$ cat src/rtl/vend_dispense_ctrl.sv
// rtl/vend_dispense_ctrl.sv - vending credit keeper and dispense sequencer
// Consumes one-cycle buy/coin/return pulses; all outputs are registered.
module vend_dispense_ctrl #(
    parameter int BAL_W       = 16,
    parameter int PRICE0      = 500,
    parameter int PRICE1      = 1000,
    parameter int PRICE2      = 1500,
    parameter int PRICE3      = 2000,
    parameter int MAX_BAL     = 9900,
    parameter int DISP_CYCLES = 8
) (
    input  logic             clk,
    input  logic             reset_n,
    input  logic [3:0]       buy_pulse,
    input  logic             coin100_pulse,
    input  logic             coin500_pulse,
    input  logic             return_pulse,
    output logic [BAL_W-1:0] balance,
    output logic [3:0]       dispense,
    output logic             busy,
    output logic             err_insufficient,
    output logic             coin_reject,
    output logic             change_valid,
    output logic [BAL_W-1:0] change_amount
);

    localparam int CNT_W = (DISP_CYCLES > 1) ? $clog2(DISP_CYCLES) : 1;

    typedef enum logic {
        S_IDLE,
        S_DISPENSE
    } state_t;

    state_t           r_state;
    logic [CNT_W-1:0] r_cnt;

    logic [BAL_W-1:0] w_coin_sum;
    logic [3:0]       w_slot_oh;
    logic [BAL_W-1:0] w_price;
    logic             w_idle;
    logic             w_refund;
    logic             w_buy_req;
    logic             w_afford;
    logic             w_buy_ok;
    logic             w_buy_err;
    logic [BAL_W-1:0] w_base;
    logic [BAL_W:0]   w_coin_total;
    logic             w_coin_rej;

    always_comb begin
        w_coin_sum = '0;
        if (coin100_pulse) w_coin_sum = w_coin_sum + BAL_W'(100);
        if (coin500_pulse) w_coin_sum = w_coin_sum + BAL_W'(500);
    end

    // Lowest set request bit wins; the remaining bits are dropped.
    always_comb begin
        w_slot_oh = 4'b0000;
        w_price   = BAL_W'(PRICE0);
        if (buy_pulse[0]) begin
            w_slot_oh = 4'b0001;
            w_price   = BAL_W'(PRICE0);
        end else if (buy_pulse[1]) begin
            w_slot_oh = 4'b0010;
            w_price   = BAL_W'(PRICE1);
        end else if (buy_pulse[2]) begin
            w_slot_oh = 4'b0100;
            w_price   = BAL_W'(PRICE2);
        end else if (buy_pulse[3]) begin
            w_slot_oh = 4'b1000;
            w_price   = BAL_W'(PRICE3);
        end
    end

    assign w_idle    = (r_state == S_IDLE);
    assign w_refund  = w_idle && return_pulse;
    assign w_buy_req = w_idle && !return_pulse && (buy_pulse != 4'b0000);
    assign w_afford  = (balance >= w_price);
    assign w_buy_ok  = w_buy_req && w_afford;
    assign w_buy_err = w_buy_req && !w_afford;

    // Price is checked against the pre-coin balance; coins land after the debit.
    assign w_base       = w_buy_ok ? (balance - w_price) : balance;
    assign w_coin_total = {1'b0, w_base} + {1'b0, w_coin_sum};
    assign w_coin_rej   = (w_coin_sum != '0) && (w_coin_total > (BAL_W+1)'(MAX_BAL));

    always_ff @(posedge clk or negedge reset_n) begin
        if (!reset_n) begin
            r_state          <= S_IDLE;
            r_cnt            <= '0;
            balance          <= '0;
            dispense         <= 4'b0000;
            busy             <= 1'b0;
            err_insufficient <= 1'b0;
            coin_reject      <= 1'b0;
            change_valid     <= 1'b0;
            change_amount    <= '0;
        end else begin
            err_insufficient <= 1'b0;
            coin_reject      <= 1'b0;
            change_valid     <= 1'b0;
            change_amount    <= '0;

            // A refund pays out same-cycle coins too, so they are never rejected.
            if (w_refund) begin
                change_valid  <= 1'b1;
                change_amount <= balance + w_coin_sum;
                balance       <= '0;
            end else begin
                balance          <= w_coin_rej ? w_base : w_coin_total[BAL_W-1:0];
                coin_reject      <= w_coin_rej;
                err_insufficient <= w_buy_err;
            end

            case (r_state)
                S_IDLE: begin
                    if (w_buy_ok) begin
                        dispense <= w_slot_oh;
                        busy     <= 1'b1;
                        r_cnt    <= CNT_W'(DISP_CYCLES - 1);
                        r_state  <= S_DISPENSE;
                    end
                end
                S_DISPENSE: begin
                    if (r_cnt == '0) begin
                        dispense <= 4'b0000;
                        busy     <= 1'b0;
                        r_state  <= S_IDLE;
                    end else begin
                        r_cnt <= r_cnt - 1'b1;
                    end
                end
                default: begin
                    dispense <= 4'b0000;
                    busy     <= 1'b0;
                    r_state  <= S_IDLE;
                end
            endcase
        end
    end

endmodule

$ cat config.mk
export PLATFORM = ihp-sg13g2
export DESIGN_NAME = vend_dispense_ctrl
export DESIGN_NICKNAME = d
export VERILOG_FILES = /design/src/rtl/vend_dispense_ctrl.sv
export SDC_FILE = /design/constraint.sdc
export NUM_CORES = 1
export LEC_CHECK = 0
export ABC_AREA = 1
export BUFFER_PORTS_ARGS = -buffer_cell sg13g2_buf_4
export CORE_UTILIZATION = 35
export DETAILED_ROUTE_END_ITERATION = 6
export GPL_TIMING_DRIVEN = 1
export PLACE_DENSITY = 0.61
export SLEW_MARGIN = 20
export SYNTH_ARGS = -nofsm -noshare
export SYNTH_HDL_FRONTEND = slang
export SYNTH_SLANG_ARGS = --single-unit
$ cat constraint.sdc
create_clock -name clk -period 3.44 [get_ports clk]
set_clock_uncertainty 0.2 [all_clocks]
set_input_delay 0.172 -clock clk [delete_from_list [all_inputs] [get_ports clk]]
set_output_delay 0.172 -clock clk [all_outputs]
set_load 0.01 [all_outputs]
# Word-level counts from Yosys, hierarchy flattened
# Cells that the tools add are included.
dict set report totals {
  out_inout_bits 40
  inputBits 9
  ff_bits 44
}
dict set report classes {
  addsub 5
  muxes 29
  order_cmp 2
  eq_ne 3
  reduce_logical 13
  bitwise_logic 1
}
# operator count
set ops {}
lappend ops {{two-way mux 16 bit} 5}
lappend ops {{two-way mux 11 bit} 4}
lappend ops {{two-way mux 4 bit} 6}
lappend ops {{adder 16 x 16 -> 17 bit} 1}
lappend ops {{> comparator 17 x 14 -> 1 bit (second input constant)} 1}
lappend ops {{adder 16 bit} 1}
lappend ops {{adder 16 x 9 -> 16 bit (second input constant)} 1}
lappend ops {{>= comparator 16 bit} 1}
lappend ops {{nonzero test 16 bit} 1}
lappend ops {{subtractor 16 bit} 1}
lappend ops {{case mux 4 bit (2 select lines)} 1}
lappend ops {{two-way mux 1 bit} 7}
lappend ops {{two-way mux 7 bit} 1}
lappend ops {{logical AND 1 bit} 6}
lappend ops {{two-way mux 3 bit} 2}
lappend ops {{case mux 3 bit (2 select lines)} 1}
lappend ops {{inequality test 2 x 1 -> 1 bit (second input constant)} 2}
lappend ops {{case mux 1 bit (2 select lines)} 2}
lappend ops {{AND reduction 2 bit} 2}
lappend ops {{nonzero test 4 bit} 1}
lappend ops {{logical NOT 3 bit} 1}
lappend ops {{subtractor 3 x 1 -> 3 bit (second input constant)} 1}
lappend ops {{logical NOT 1 bit} 2}
lappend ops {{inequality test 2 bit (second input constant)} 1}
lappend ops {{NOT 1 bit} 1}

# Depth between registers and ports, before layout
# Gate-level depths: netlist (run 1).
dict set report logic_depth {
  ltp_word 12
  ltp_mapped 33
  ltp_nobuf 33
}

# Least setup slack after synthesis (run 1)
# No wires, ideal clock.
dict set report synth_path {
  path_type {reg-to-reg}
  from {register balance[4]}
  to {register balance[5]}
  setup_ns 0.116
  stages_incl_launch_ff 29
  slack_ns 0.948
  t_required_ns 3.124
  n_path_buf 1
  arrival_ns 2.176
  synth_period_minus_slack_ns 2.492
  path_cell_list {dfrbpq_1 inv_1 nand2_1 and2_1 nand3_1 nand3_1 nand3_1 nand2_2 nand2_2 inv_4 nand2_1 xor2_1 xnor2_1 inv_1 nor2_1 nand2_1 nand2_2 nand2_2 nand2_2 nor2_2 nor3_1 nor3_1 nand2_1 nand2_2 nand2_2 nand2_2 buf_8 a21oi_2 and2_1}
}
dict set report synth_via {
  elab_chain_len 8
  elab_cells_between_ends 9
  classes_between {add/sub: 2; order compare: 2; mux: 3; reduce/logical: 2}
}
# element line_no
set synth_rtl {}
lappend synth_rtl {{start: declaration} 18} ;# output logic [BAL_W-1:0] balance,
lappend synth_rtl {{start signal: assignment} 110} ;# balance <= w_coin_rej ? w_base : w_coin_total[BAL_W-1:0];
lappend synth_rtl {{>= comparator 16 bit} 78} ;# assign w_afford = (balance >= w_price);
lappend synth_rtl {{logical AND 1 bit} 79} ;# assign w_buy_ok = w_buy_req && w_afford;
lappend synth_rtl {{two-way mux 16 bit *} 83} ;# assign w_base = w_buy_ok ? (balance - w_price) : balance;
lappend synth_rtl {{adder 16 x 16 -> 17 bit} 84} ;# assign w_coin_total = {1'b0, w_base} + {1'b0, w_coin_sum};
lappend synth_rtl {{> comparator 17 x 14 -> 1 bit} 85} ;# assign w_coin_rej = (w_coin_sum != '0) && (w_coin_total > (BAL_W+1)'(MAX_BAL));
lappend synth_rtl {{logical AND 1 bit} 85}
lappend synth_rtl {{two-way mux 16 bit *} 110}
lappend synth_rtl {{two-way mux 16 bit *} 105} ;# if (w_refund) begin
# Mark *: on every way between the ends. The rest lies on a longest branch, timed or not.
# A chain may end at the register's enable or synchronous reset.

# Worst setup path after layout (run 1)
dict set report layout_path {
  from {input port buy_pulse[0]}
  to {register balance[8]}
}
dict set report layout_via {
  elab_chain_len 9
  elab_cells_between_ends 12
  classes_between {add/sub: 2; order compare: 2; mux: 4; reduce/logical: 4}
}
# element line_no
set layout_rtl {}
lappend layout_rtl {{start: declaration} 14} ;# input logic [3:0] buy_pulse,
lappend layout_rtl {{two-way mux 11 bit or nonzero test 4 bit (tied branches)} {60, 77}}
lappend layout_rtl {{>= comparator 16 bit or logical AND 1 bit (tied branches)} {78, 77}}
lappend layout_rtl {{logical AND 1 bit} 79}
lappend layout_rtl {{two-way mux 16 bit *} 83}
lappend layout_rtl {{adder 16 x 16 -> 17 bit} 84}
lappend layout_rtl {{> comparator 17 x 14 -> 1 bit} 85}
lappend layout_rtl {{logical AND 1 bit} 85}
lappend layout_rtl {{two-way mux 16 bit *} 110}
lappend layout_rtl {{two-way mux 16 bit *} 105}
# Marks and branches as above.

==> results of run 1 <==
## kinds of logic after synthesis
kind of cell | Yosys count
other cells | 1
xor+xnor | 20
flops | 40
buf+inv | 60
simple gates | 205
compound gates | 55
## cell usage in the layout (no fill, tap or decap), types with 2 or more instances in the layout
| cell type | n |
|---|---|
| buf_1 | 20 |
| nor2_2 | 9 |
| nand2_1 | 58 |
| a21o_1 | 2 |
| nand2b_1 | 3 |
| buf_4 | 55 |
| inv_1 | 49 |
| o21ai_1 | 25 |
| dfrbpq_1 | 40 |
| nand4_1 | 2 |
| inv_4 | 2 |
| nand2_2 | 21 |
| a21oi_2 | 6 |
| nor3_1 | 15 |
| xor2_1 | 6 |
| nor2b_1 | 13 |
| nand3b_1 | 3 |
| a21oi_1 | 21 |
| tielo | 4 |
| and2_1 | 6 |
| nor2b_2 | 2 |
| nor2_1 | 47 |
| dlygate4sd3_1 | 6 |
| xnor2_1 | 14 |
| nand3_1 | 23 |
## critical path, delay by kind of cell
kind                      cells  cell delay (ns)
xor gates and xnor gates      2             0.34
buffers and inverters         6             0.84
and+or+nand+nor              19             1.52
AOI/OAI and AO/OA             3             0.30
## through the flow
| stage | area [sq um] | hold WS, ns | total power, mW | TNS, ns |
|---|---|---|---|---|
| final | 5928 | 0.01533 | 2.309 | 0 |
| after global routing | 5928 | 0.01312 | 2.493 | -0.1542 |
| after CTS | 5757 | 0.002551 | 2.265 | 0 |
| after detailed placement | 5545 | 0.09667 | 2.055 | 0 |
| after global placement | 5545 | 0.09622 | 2.051 | 0 |
| after floorplan | 4941 | 0.06901 | 1.716 | 0 |
## registers in the layout, indices dropped and copies added, names as in the netlist
| register | cells |
|---|---|
| balance | 14 |
| change_amount | 14 |
| dispense | 4 |
| r_cnt | 3 |
| busy | 1 |
| change_valid | 1 |
| coin_reject | 1 |
| err_insufficient | 1 |
| r_state | 1 |
## timing repair
item | 4_1_cts | 5_1_grt
endpoints found under the hold margin | 8 | 1
setup buffers | 0 | 12
endpoints found under the setup margin | 0 | 13
hold buffers | 5 | 1
gates resized for setup | 0 | 13
## layout make-up
type / instances / share of cell area (%)
tie: 4 / 0.4897
timing repair buffer: 73 / 15.52
clock buffer: 9 / 2.204
inverter: 51 / 4.867
sequential: 40 / 33.06
multi-input combinational: 280 / 43.86
## metal layers
| metal | wire length (um) | global-route usage, % | up-vias |
|---|---|---|---|
| Metal1 | - | - | 1385 |
| Metal2 | 5508 | 16.12 | 1143 |
| Metal3 | 4433 | 9.430 | 42 |
| Metal4 | 236 | 0 | 0 |
| Metal5 | 0 | 0 | - |
## worst max-delay path by stage
stage | from | endpoint | slack [ns] | cells after the start
final | buy_pulse[0] | balance[8] | 0.17 | 30
after global routing | buy_pulse[0] | balance[8] | -0.04 | 30
after CTS | buy_pulse[0] | balance[5] | 0.009 | 30
after global placement | buy_pulse[0] | balance[5] | 0.24 | 29
after floorplan | balance[4] | balance[5] | 0.95 | 28
after detailed placement | buy_pulse[0] | balance[5] | 0.16 | 29
## where the power goes
group          internal (mW)  switching (mW)
Clock                 0.0958           0.105
Sequential             0.866          0.0998
Combinational          0.504           0.638
==> summary.md, run 1 <==
| Metric | Value |
|---|---|
| Outcome | `finished clean` |
| Fraction of synthesized cell area in xor and xnor cells | `5.902%` |
| Post-synthesis simple-gate area fraction | `35.15%` |
| DRC Markers | `0` |
| Crit path kind | `input pin to flip-flop` |
| Worst Path Arrival | `between 3 and 4 ns` |
| Synthesized area | `~5000 sq um` |
| Pins Over Slew Limit | `0` |
| CTS Buf Count | `9` |
| Reg area | `slightly below 2000 sq um` |
| Die area | `approximately 24,000 sq um` |
| Die width | `between 150 and 200 um` |
| Synth Instances | `381` |
| CP peak stage delay | `approximately 0.37 ns` |
| Minimum clock period | `roughly 3.3 ns` |
| Mux cell area share after synthesis | `0%` |
| First-pass GRT wire length | `about 16,000 um` |
| Routability cong. | `0.4630` |
| TritonCTS clock tree | `built` |
| HP Class | `input pin to flip-flop` |
| HPWL after DPL | `around 8100 um` |
| Wirelength per Cell | `roughly 22 um` |
| Share of post-route cells with drive strength above 1 | `around 21%` |
| All-Layer GR Usage | `under 10%` |
| Reg-to-reg endpoint | `balance[8]` |
| Compound-gate portion of the synthesized area | `10.77%` |
| Root Driver | `buf_4` |
| Multi-input gate area | `approximately 2600 sq um` |
| Fmax | `between 0.3 and 0.4 GHz` |
| Worst setup margin | `approximately 0.17 ns` |
| # setup viols final | `0` |
| Sequential fraction of the synthesis area | `between 30% and 40%` |
| Area Overhead vs Synth | `20.51%` |
| Syn_area_per_cell | `12.91 sq um` |
| Pin count of the biggest net entering global routing | `9` |
| Synth area leaders | `dfrbpq_1, nand2_1, nor2_1, inv_1, o21ai_1` |
| Clk sink count | `40` |
| Core Rows | `30` |
| Synth top cells by count | `nand2_1, nor2_1, inv_1, dfrbpq_1, o21ai_1` |
| Layout Utilization | `between 40 and 50%` |
| Synth Register Bits | `40` |
| Worst Max-Slew Pin Slew | `0.3463 ns` |
| VDD IR max | `~4.2 mV` |
| Pins over their fanout limit | `0` |
| Crit path top cell by count | `nand2_2` |
| Netlist cell types | `27` |
| Max_slew headroom | `around 86%` |
| H-tree levels | `3` |
| Leakage | `493.6 nW` |
| Die height | `153.6 um` |
| Synth Flop Type | `dfrbpq_1` |
| Diode count | `0` |
| Worst-path clk slew | `~0.050 ns` |
| CTS max path bufs | `2` |
| Final WL | `slightly above 10,000 um` |
| Largest family of logic cells by synthesized area | `simple AND/OR/NAND/NOR gates` |
| Yosys top cell by area | `dfrbpq_1` |
| Startpoint types | `input pin` |
| Count leader, synth | `nand2_1` |
| Setup crit end kind | `flip-flop` |
| Hold Path Sink | `dispense[3]` |
| Max_cap viols | `0` |
| Fill cell count | `~860` |
| Tcrit/Tclk final | `95.01%` |
| Drt pass-1 iters | `4` |
| Tap Count | `0` |
| Setup WS pre-CTS | `approximately 0.16 ns` |
| Drt first-iter violations | `around 110` |
| Final hold vios | `0` |
| Antenna violations before repair | `0` |
| Post-synth top area share | `roughly 40%` |
| Non-filler cells, final | `457` |
| Port buffer count | `44` |
| Hold Crit Start | `buy_pulse[3]` |
| Reg-to-Reg Start | `balance[4]` |
| DR vias | `around 2,600` |
| Inst Count DP | `430` |
| Worst R2R Path Depth | `28` |
| Initial core utilization | `between 30 and 40%` |
| Number of global-route vias before repair | `roughly 2,600` |
| Detail Route Antenna Nets | `0` |
| CP Max Fanout | `7` |
| GRT overflow | `0` |
| Critical path's slowest cell | `dlygate4sd3_1` |
| Vias per Instance | `approximately 5.6` |
| Synthesis warning total | `1` |
| Pwr Density | `approximately 390 nW/um^2` |
| Crit path required time | `between 3 and 4 ns` |
| Worst-Skew Late Latency | `about 0.23 ns` |
| R2R Setup Slk | `between 0.4 and 0.5 ns` |
| Ports | `roughly 50` |
| Final nets | `about 470` |
| Hold depth | `5` |
| Core area | `approximately 13,000 sq um` |
Power figures use the tool's default switching activity.
==> inputs of run 2 (changes only) <==
--- a/config.mk
+++ b/config.mk
@@ -10,7 +10,7 @@
 export CORE_UTILIZATION = 35
 export DETAILED_ROUTE_END_ITERATION = 6
 export GPL_TIMING_DRIVEN = 1
-export PLACE_DENSITY = 0.61
+export PLACE_DENSITY_LB_ADDON = 0.05
 export SLEW_MARGIN = 20
 export SYNTH_ARGS = -nofsm -noshare
 export SYNTH_HDL_FRONTEND = slang
==> run 2 against run 1 <==
  * Sequential share of layout area is 0.50 points higher
  * Final area is 1.5% lower
  * Die area stayed put
  * Worst setup slack better by 0.096 ns
  * Wire length is 0.44% higher
  * Largest power group unchanged
==> summary.md, run 2 (same netlist as run 1, synthesis figures left out) <==
| Metric | Value |
|---|---|
| Tap Count | `0` |
| Core Rows | `30` |
| CP peak stage delay | `~0.4 ns` |
| Drt first-iter violations | `85` |
| Metal4 WL post-DR | `246 um` |
| Worst-path clk slew | `0.04 ns` |
| Largest registers | `balance x14, change_amount x14, dispense x4` |
| H-tree levels | `3` |
| Final hold vios | `0` |
| Power Total | `~2.3 mW` |
| Area Overhead vs Synth | `18.70%` |
| DR vias | `between 2,000 and 2,500` |
| Final nets | `between 400 and 500` |
| Leakage | `500.7 nW` |
| HP Class | `input pin to flip-flop` |
| Detail Route Antenna Nets | `0` |
| Metal3 Wirelength | `about 4700 um` |
| HPWL after DPL | `8308 um` |
| Initial core utilization | `a little under two fifths` |
| First-pass GRT wire length | `between 15,000 and 20,000 um` |
| VDD IR max | `between 6 and 7 mV` |
| Crit path top cell by count | `nand2_2` |
| Ports | `between 40 and 50` |
| Minimum clock period | `approximately 3.2 ns` |
| Placed instance area | `between 5000 and 6000 sq um` |
| Port buffer count | `44` |
| Hold slack | `about 0.015 ns` |
| Die height | `~150 um` |
| Number of global-route vias before repair | `~2,600` |
| Wirelength per Cell | `around 23 um` |
| Final WL | `10,220 um` |
| Pins Over Slew Limit | `0` |
| Drt pass-1 iters | `4` |
| Design Area, Final | `roughly 5800 sq um` |
| Fmax | `roughly 0.32 GHz` |
| Pwr Density | `just under 400 nW/um^2` |
| Routability cong. | `around 0.48` |
| # setup viols final | `0` |
| Antenna violations before repair | `0` |
| Max_slew headroom | `86.36%` |
| Worst-Skew Late Latency | `about 0.23 ns` |
| Root Driver | `buf_4` |
| Pins over their fanout limit | `0` |
| Tcrit/Tclk final | `around 90%` |
| Die area | `between 20,000 and 25,000 sq um` |
| Clk sink count | `40` |
| Setup crit end kind | `flip-flop` |
| RSZ-0062 raised after global routing | `false` |
| All-Layer GR Usage | `under 10%` |
| Max_cap viols | `0` |
| Commonest non-fill, non-tap cells in the layout | `nand2_1, buf_4, inv_1, nor2_1, dfrbpq_1` |
| Pin count of the biggest net entering global routing | `9` |
| Setup Total Neg Slack | `0 ns` |
| Diode count | `0` |
| Crit path kind | `input pin to flip-flop` |
| TritonCTS clock tree | `built` |
| Outcome | `finished clean` |
| Metal2 WL | `between 5000 and 6000 um` |
| Most common cell after layout, fill and taps aside | `nand2_1` |
| Crit path required time | `about 3.4 ns` |
| CP Max Fanout | `7` |
| Share of post-route cells with drive strength above 1 | `20.04%` |
| Vias per Instance | `approximately 5.5` |
| CTS max path bufs | `2` |
| CTS Buf Count | `9` |
| Worst Path Arrival | `between 3 and 4 ns` |
| Worst Max-Slew Pin Slew | `roughly 0.34 ns` |
| GRT overflow | `0` |
| Critical path's slowest cell | `dlygate4sd3_1` |
| Startpoint types | `input pin` |
| Die width | `around 150 um` |
| Core area | `about 13,000 sq um` |
| DRC Markers | `0` |
## run 2: final timing paths
check / start / endpoint / slack, ns / depth (start not counted)
max: buy_pulse[0] / balance[12] / 0.27 / 30
min: buy_pulse[3] / dispense[3] / 0.01 / 5
max reg2reg: balance[4] / balance[12] / 0.45 / 27
min reg2reg: dispense[0] / dispense[0] / 0.11 / 2
max in group asynchronous: reset_n / change_amount[7] / 1.97 / 5
min in group asynchronous: reset_n / dispense[1] / 0.31 / 2
## run 2: stage by stage
stage,worst slack [ns],cells,util (%)
3_3_place_gp,0.1935,432,41.52
2_1_floorplan,0.9478,384,-
6_report,0.2676,449,43.60
4_1_cts,0.05268,447,43.22
5_1_grt,0.01128,449,43.60
3_5_place_dp,0.1273,432,41.52
## run 2: timing repair
action | in CTS | in global routing
setup buffers | 0 | 2
resized for setup | 0 | 7
hold buffers | 6 | 0
endpoints found under the setup margin | 0 | 13
endpoints found under the hold margin | 10 | 0
## run 2: per-layer routing
| layer | track usage [%] | vias up | share of wire, % |
|---|---|---|---|
| Metal1 | - | 1369 | - |
| Metal2 | 14.50 | 1053 | 51 |
| Metal3 | 10.61 | 47 | 46 |
| Metal4 | 0.09679 | 0 | 2.4 |
| Metal5 | 0 | - | 0 |
## run 2: area by class of cell
class	count	area [sq um]
fill	842	7552
multi-input combinational	280	2571
sequential	40	1960
timing repair buffer	65	860.0
inverter	51	288.5
clock buffer	9	130.6
tie	4	29.03
## run 2: critical path, delay by kind of cell
family                    cells  cell delay (ns)
AOI/OAI and AO/OA             2             0.36
xor gates and xnor gates      1             0.14
buffers and inverters         3             0.50
and+or+nand+nor              24             1.88
## run 2: power by group
part           internal [mW]  switching, mW
Clock                 0.0958          0.105
Combinational          0.490          0.627
Sequential             0.866          0.100
Total                   1.45          0.832
==> inputs of run 3 (changes only) <==
--- a/config.mk
+++ b/config.mk
@@ -11,6 +11,7 @@
 export DETAILED_ROUTE_END_ITERATION = 6
 export GPL_TIMING_DRIVEN = 1
 export PLACE_DENSITY_LB_ADDON = 0.05
+export RECOVER_POWER = 100
 export SLEW_MARGIN = 20
 export SYNTH_ARGS = -nofsm -noshare
 export SYNTH_HDL_FRONTEND = slang
==> run 3 against run 2 <==
  * Critical path depth unchanged
  * Largest power group unchanged
  * Highest routed layer unchanged
  * Critical endpoint is now balance[5]
  * Clock power about the same
  * Die area unchanged
  * Register-to-register slack better by 0.04 ns
==> summary.md, run 3 (same netlist as run 1, synthesis figures left out) <==
| Metric | Value |
|---|---|
| All-Layer GR Usage | `approximately 6.2%` |
| Wirelength per Cell | `between 20 and 25 um` |
| Final WL | `roughly 10,000 um` |
| Non-filler cells, final | `about 450` |
| Minimum clock period | `approximately 3.2 ns` |
| Die area | `23,580 sq um` |
| Tcrit/Tclk final | `about nine tenths` |
| RSZ-0062 raised after global routing | `false` |
| Metal4 GRT Util | `0.09679%` |
| Critical path's slowest cell | `dlygate4sd3_1` |
| Detail Route Antenna Nets | `0` |
| Antenna violations before repair | `0` |
| Outcome | `finished clean` |
| Layout Utilization | `a little over two fifths` |
| DR vias | `~2,500` |
| CP Launch Point | `buy_pulse[0]` |
| Ports | `49` |
| Final nets | `460` |
| Setup Total Neg Slack | `0 ns` |
| Crit path top cell by count | `nand2_2` |
| CTS max path bufs | `2` |
| Worst Path Arrival | `3.07 ns` |
| Pins Over Slew Limit | `0` |
| Worst path bufs/invs | `4` |
| # setup viols final | `0` |
| Hold Crit Start | `buy_pulse[3]` |
| Hold slack | `about 0.013 ns` |
| Core area | `roughly 13,000 sq um` |
| Number of global-route vias before repair | `around 2,600` |
| Leakage | `~500 nW` |
| Commonest non-fill, non-tap cells in the layout | `nand2_1, inv_1, nor2_1` |
| Most common cell after layout, fill and taps aside | `nand2_1` |
| Pin count of the biggest net entering global routing | `9` |
| Metal2 WL | `~5200 um` |
| Tap Count | `0` |
| Busiest grt layer | `Metal2` |
| Crit path kind | `input pin to flip-flop` |
| DRC Markers | `0` |
| Largest registers | `balance x14, change_amount x14, dispense x4` |
| CP Max Fanout | `7` |
| Die width | `around 150 um` |
| Reg-to-Reg Start | `balance[4]` |
| Drt pass-1 iters | `4` |
| Fmax | `0.3174 GHz` |
| Top delay family on crit path | `simple AND/OR/NAND/NOR gates` |
| Clk sink count | `40` |
| Worst-Skew Late Latency | `about 0.23 ns` |
| CTS Buf Count | `9` |
| Setup crit end kind | `flip-flop` |
| Share of post-route cells with drive strength above 1 | `11.14%` |
| Port buffer count | `44` |
| HPWL after DPL | `slightly above 8000 um` |
| Metal3 Wirelength | `between 4000 and 5000 um` |
| Final hold vios | `0` |
| Diode count | `0` |
| Worst Max-Slew Pin Slew | `approximately 0.34 ns` |
| Metal4 WL post-DR | `around 360 um` |
| Initial core utilization | `36.73%` |
| Pins over their fanout limit | `0` |
| Area Overhead vs Synth | `16.78%` |
| Root Driver | `buf_4` |
| HP Class | `input pin to flip-flop` |
| Fill cell count | `approximately 850` |
| VDD IR max | `~6.3 mV` |
| GRT overflow | `0` |
| Crit path required time | `approximately 3.4 ns` |
| Metal3 GRT Util | `a little over a tenth` |
| Metal2 Track Usage GR | `14.50%` |
| TritonCTS clock tree | `built` |
| H-tree levels | `3` |
| CP peak stage delay | `approximately 0.40 ns` |
| Max_slew headroom | `between 80% and 90%` |
| Pwr Density | `388.0 nW/um^2` |
| Die height | `about 150 um` |
| Inst Count DP | `432` |
| Startpoint types | `input pin` |
| Core Rows | `30` |
| Routability cong. | `between 0.4 and 0.5` |
| Vias per Instance | `5.490` |
| First-pass GRT wire length | `roughly 16,000 um` |
| Worst-path clk slew | `approximately 0.040 ns` |
| Drt first-iter violations | `about 100` |
| Max_cap viols | `0` |
==> run 3: cell count changes in the layout (fill, tap and decap cells not counted), sizes merged <==
cell	previous run	this run
dlygate4sd2	0	26
buf	68	42
==> run 3: tightest hold or removal path: stages <==
cell     delay (ns)
buf_4          0.06
inv_1          0.03
nor2_1         0.04
nand2_2        0.05
o21ai_1        0.06
==> run 3: final timing paths <==
| path | endpoint | slack, ns | cells past startpoint |
|---|---|---|---|
| max | balance[5] | 0.29 | 30 |
| min | dispense[3] | 0.01 | 5 |
| max reg2reg | balance[5] | 0.49 | 27 |
| min reg2reg | dispense[0] | 0.10 | 2 |
| max in group asynchronous | change_amount[7] | 1.90 | 5 |
| min in group asynchronous | dispense[1] | 0.38 | 2 |
==> run 3: power by group <==
part / switching (mW) / internal (mW)
logic: 0.624 / 0.449
registers: 0.0893 / 0.865
clock network: 0.105 / 0.0958
==> run 3: what timing repair did <==
item                       4_1_cts  5_1_grt
setup buffers                    0        2
hold endpoints to repair        10        0
hold buffers                     6        0
setup endpoints to repair        0       13
resized for setup                0        7
==> run 3: area by class of cell <==
class	count	area [sq um]	area share, %
clock buffer	9	130.6	2.274
inverter	51	288.5	5.022
multi-input combinational	280	2564	44.63
sequential	40	1960	34.11
tie	4	29.03	0.5054
timing repair buffer	65	772.9	13.46
==> run 3: through the flow <==
| step | power (mW) | area [sq um] | setup WS (ns) |
|---|---|---|---|
| after global placement | 2.073 | 5559 | 0.1935 |
| after detailed placement | 2.070 | 5559 | 0.1273 |
| after floorplan | 1.716 | 4941 | 0.9478 |
| after global routing | 2.422 | 5744 | 0.01940 |
| after CTS | 2.280 | 5788 | 0.05268 |
| final | 2.229 | 5744 | 0.2895 |
==> run 3: routing by layer <==
metal,up-vias,part of all wire (%)
Metal4,0,3.5
Metal5,-,0
Metal2,1043,51
Metal1,1368,-
Metal3,54,46
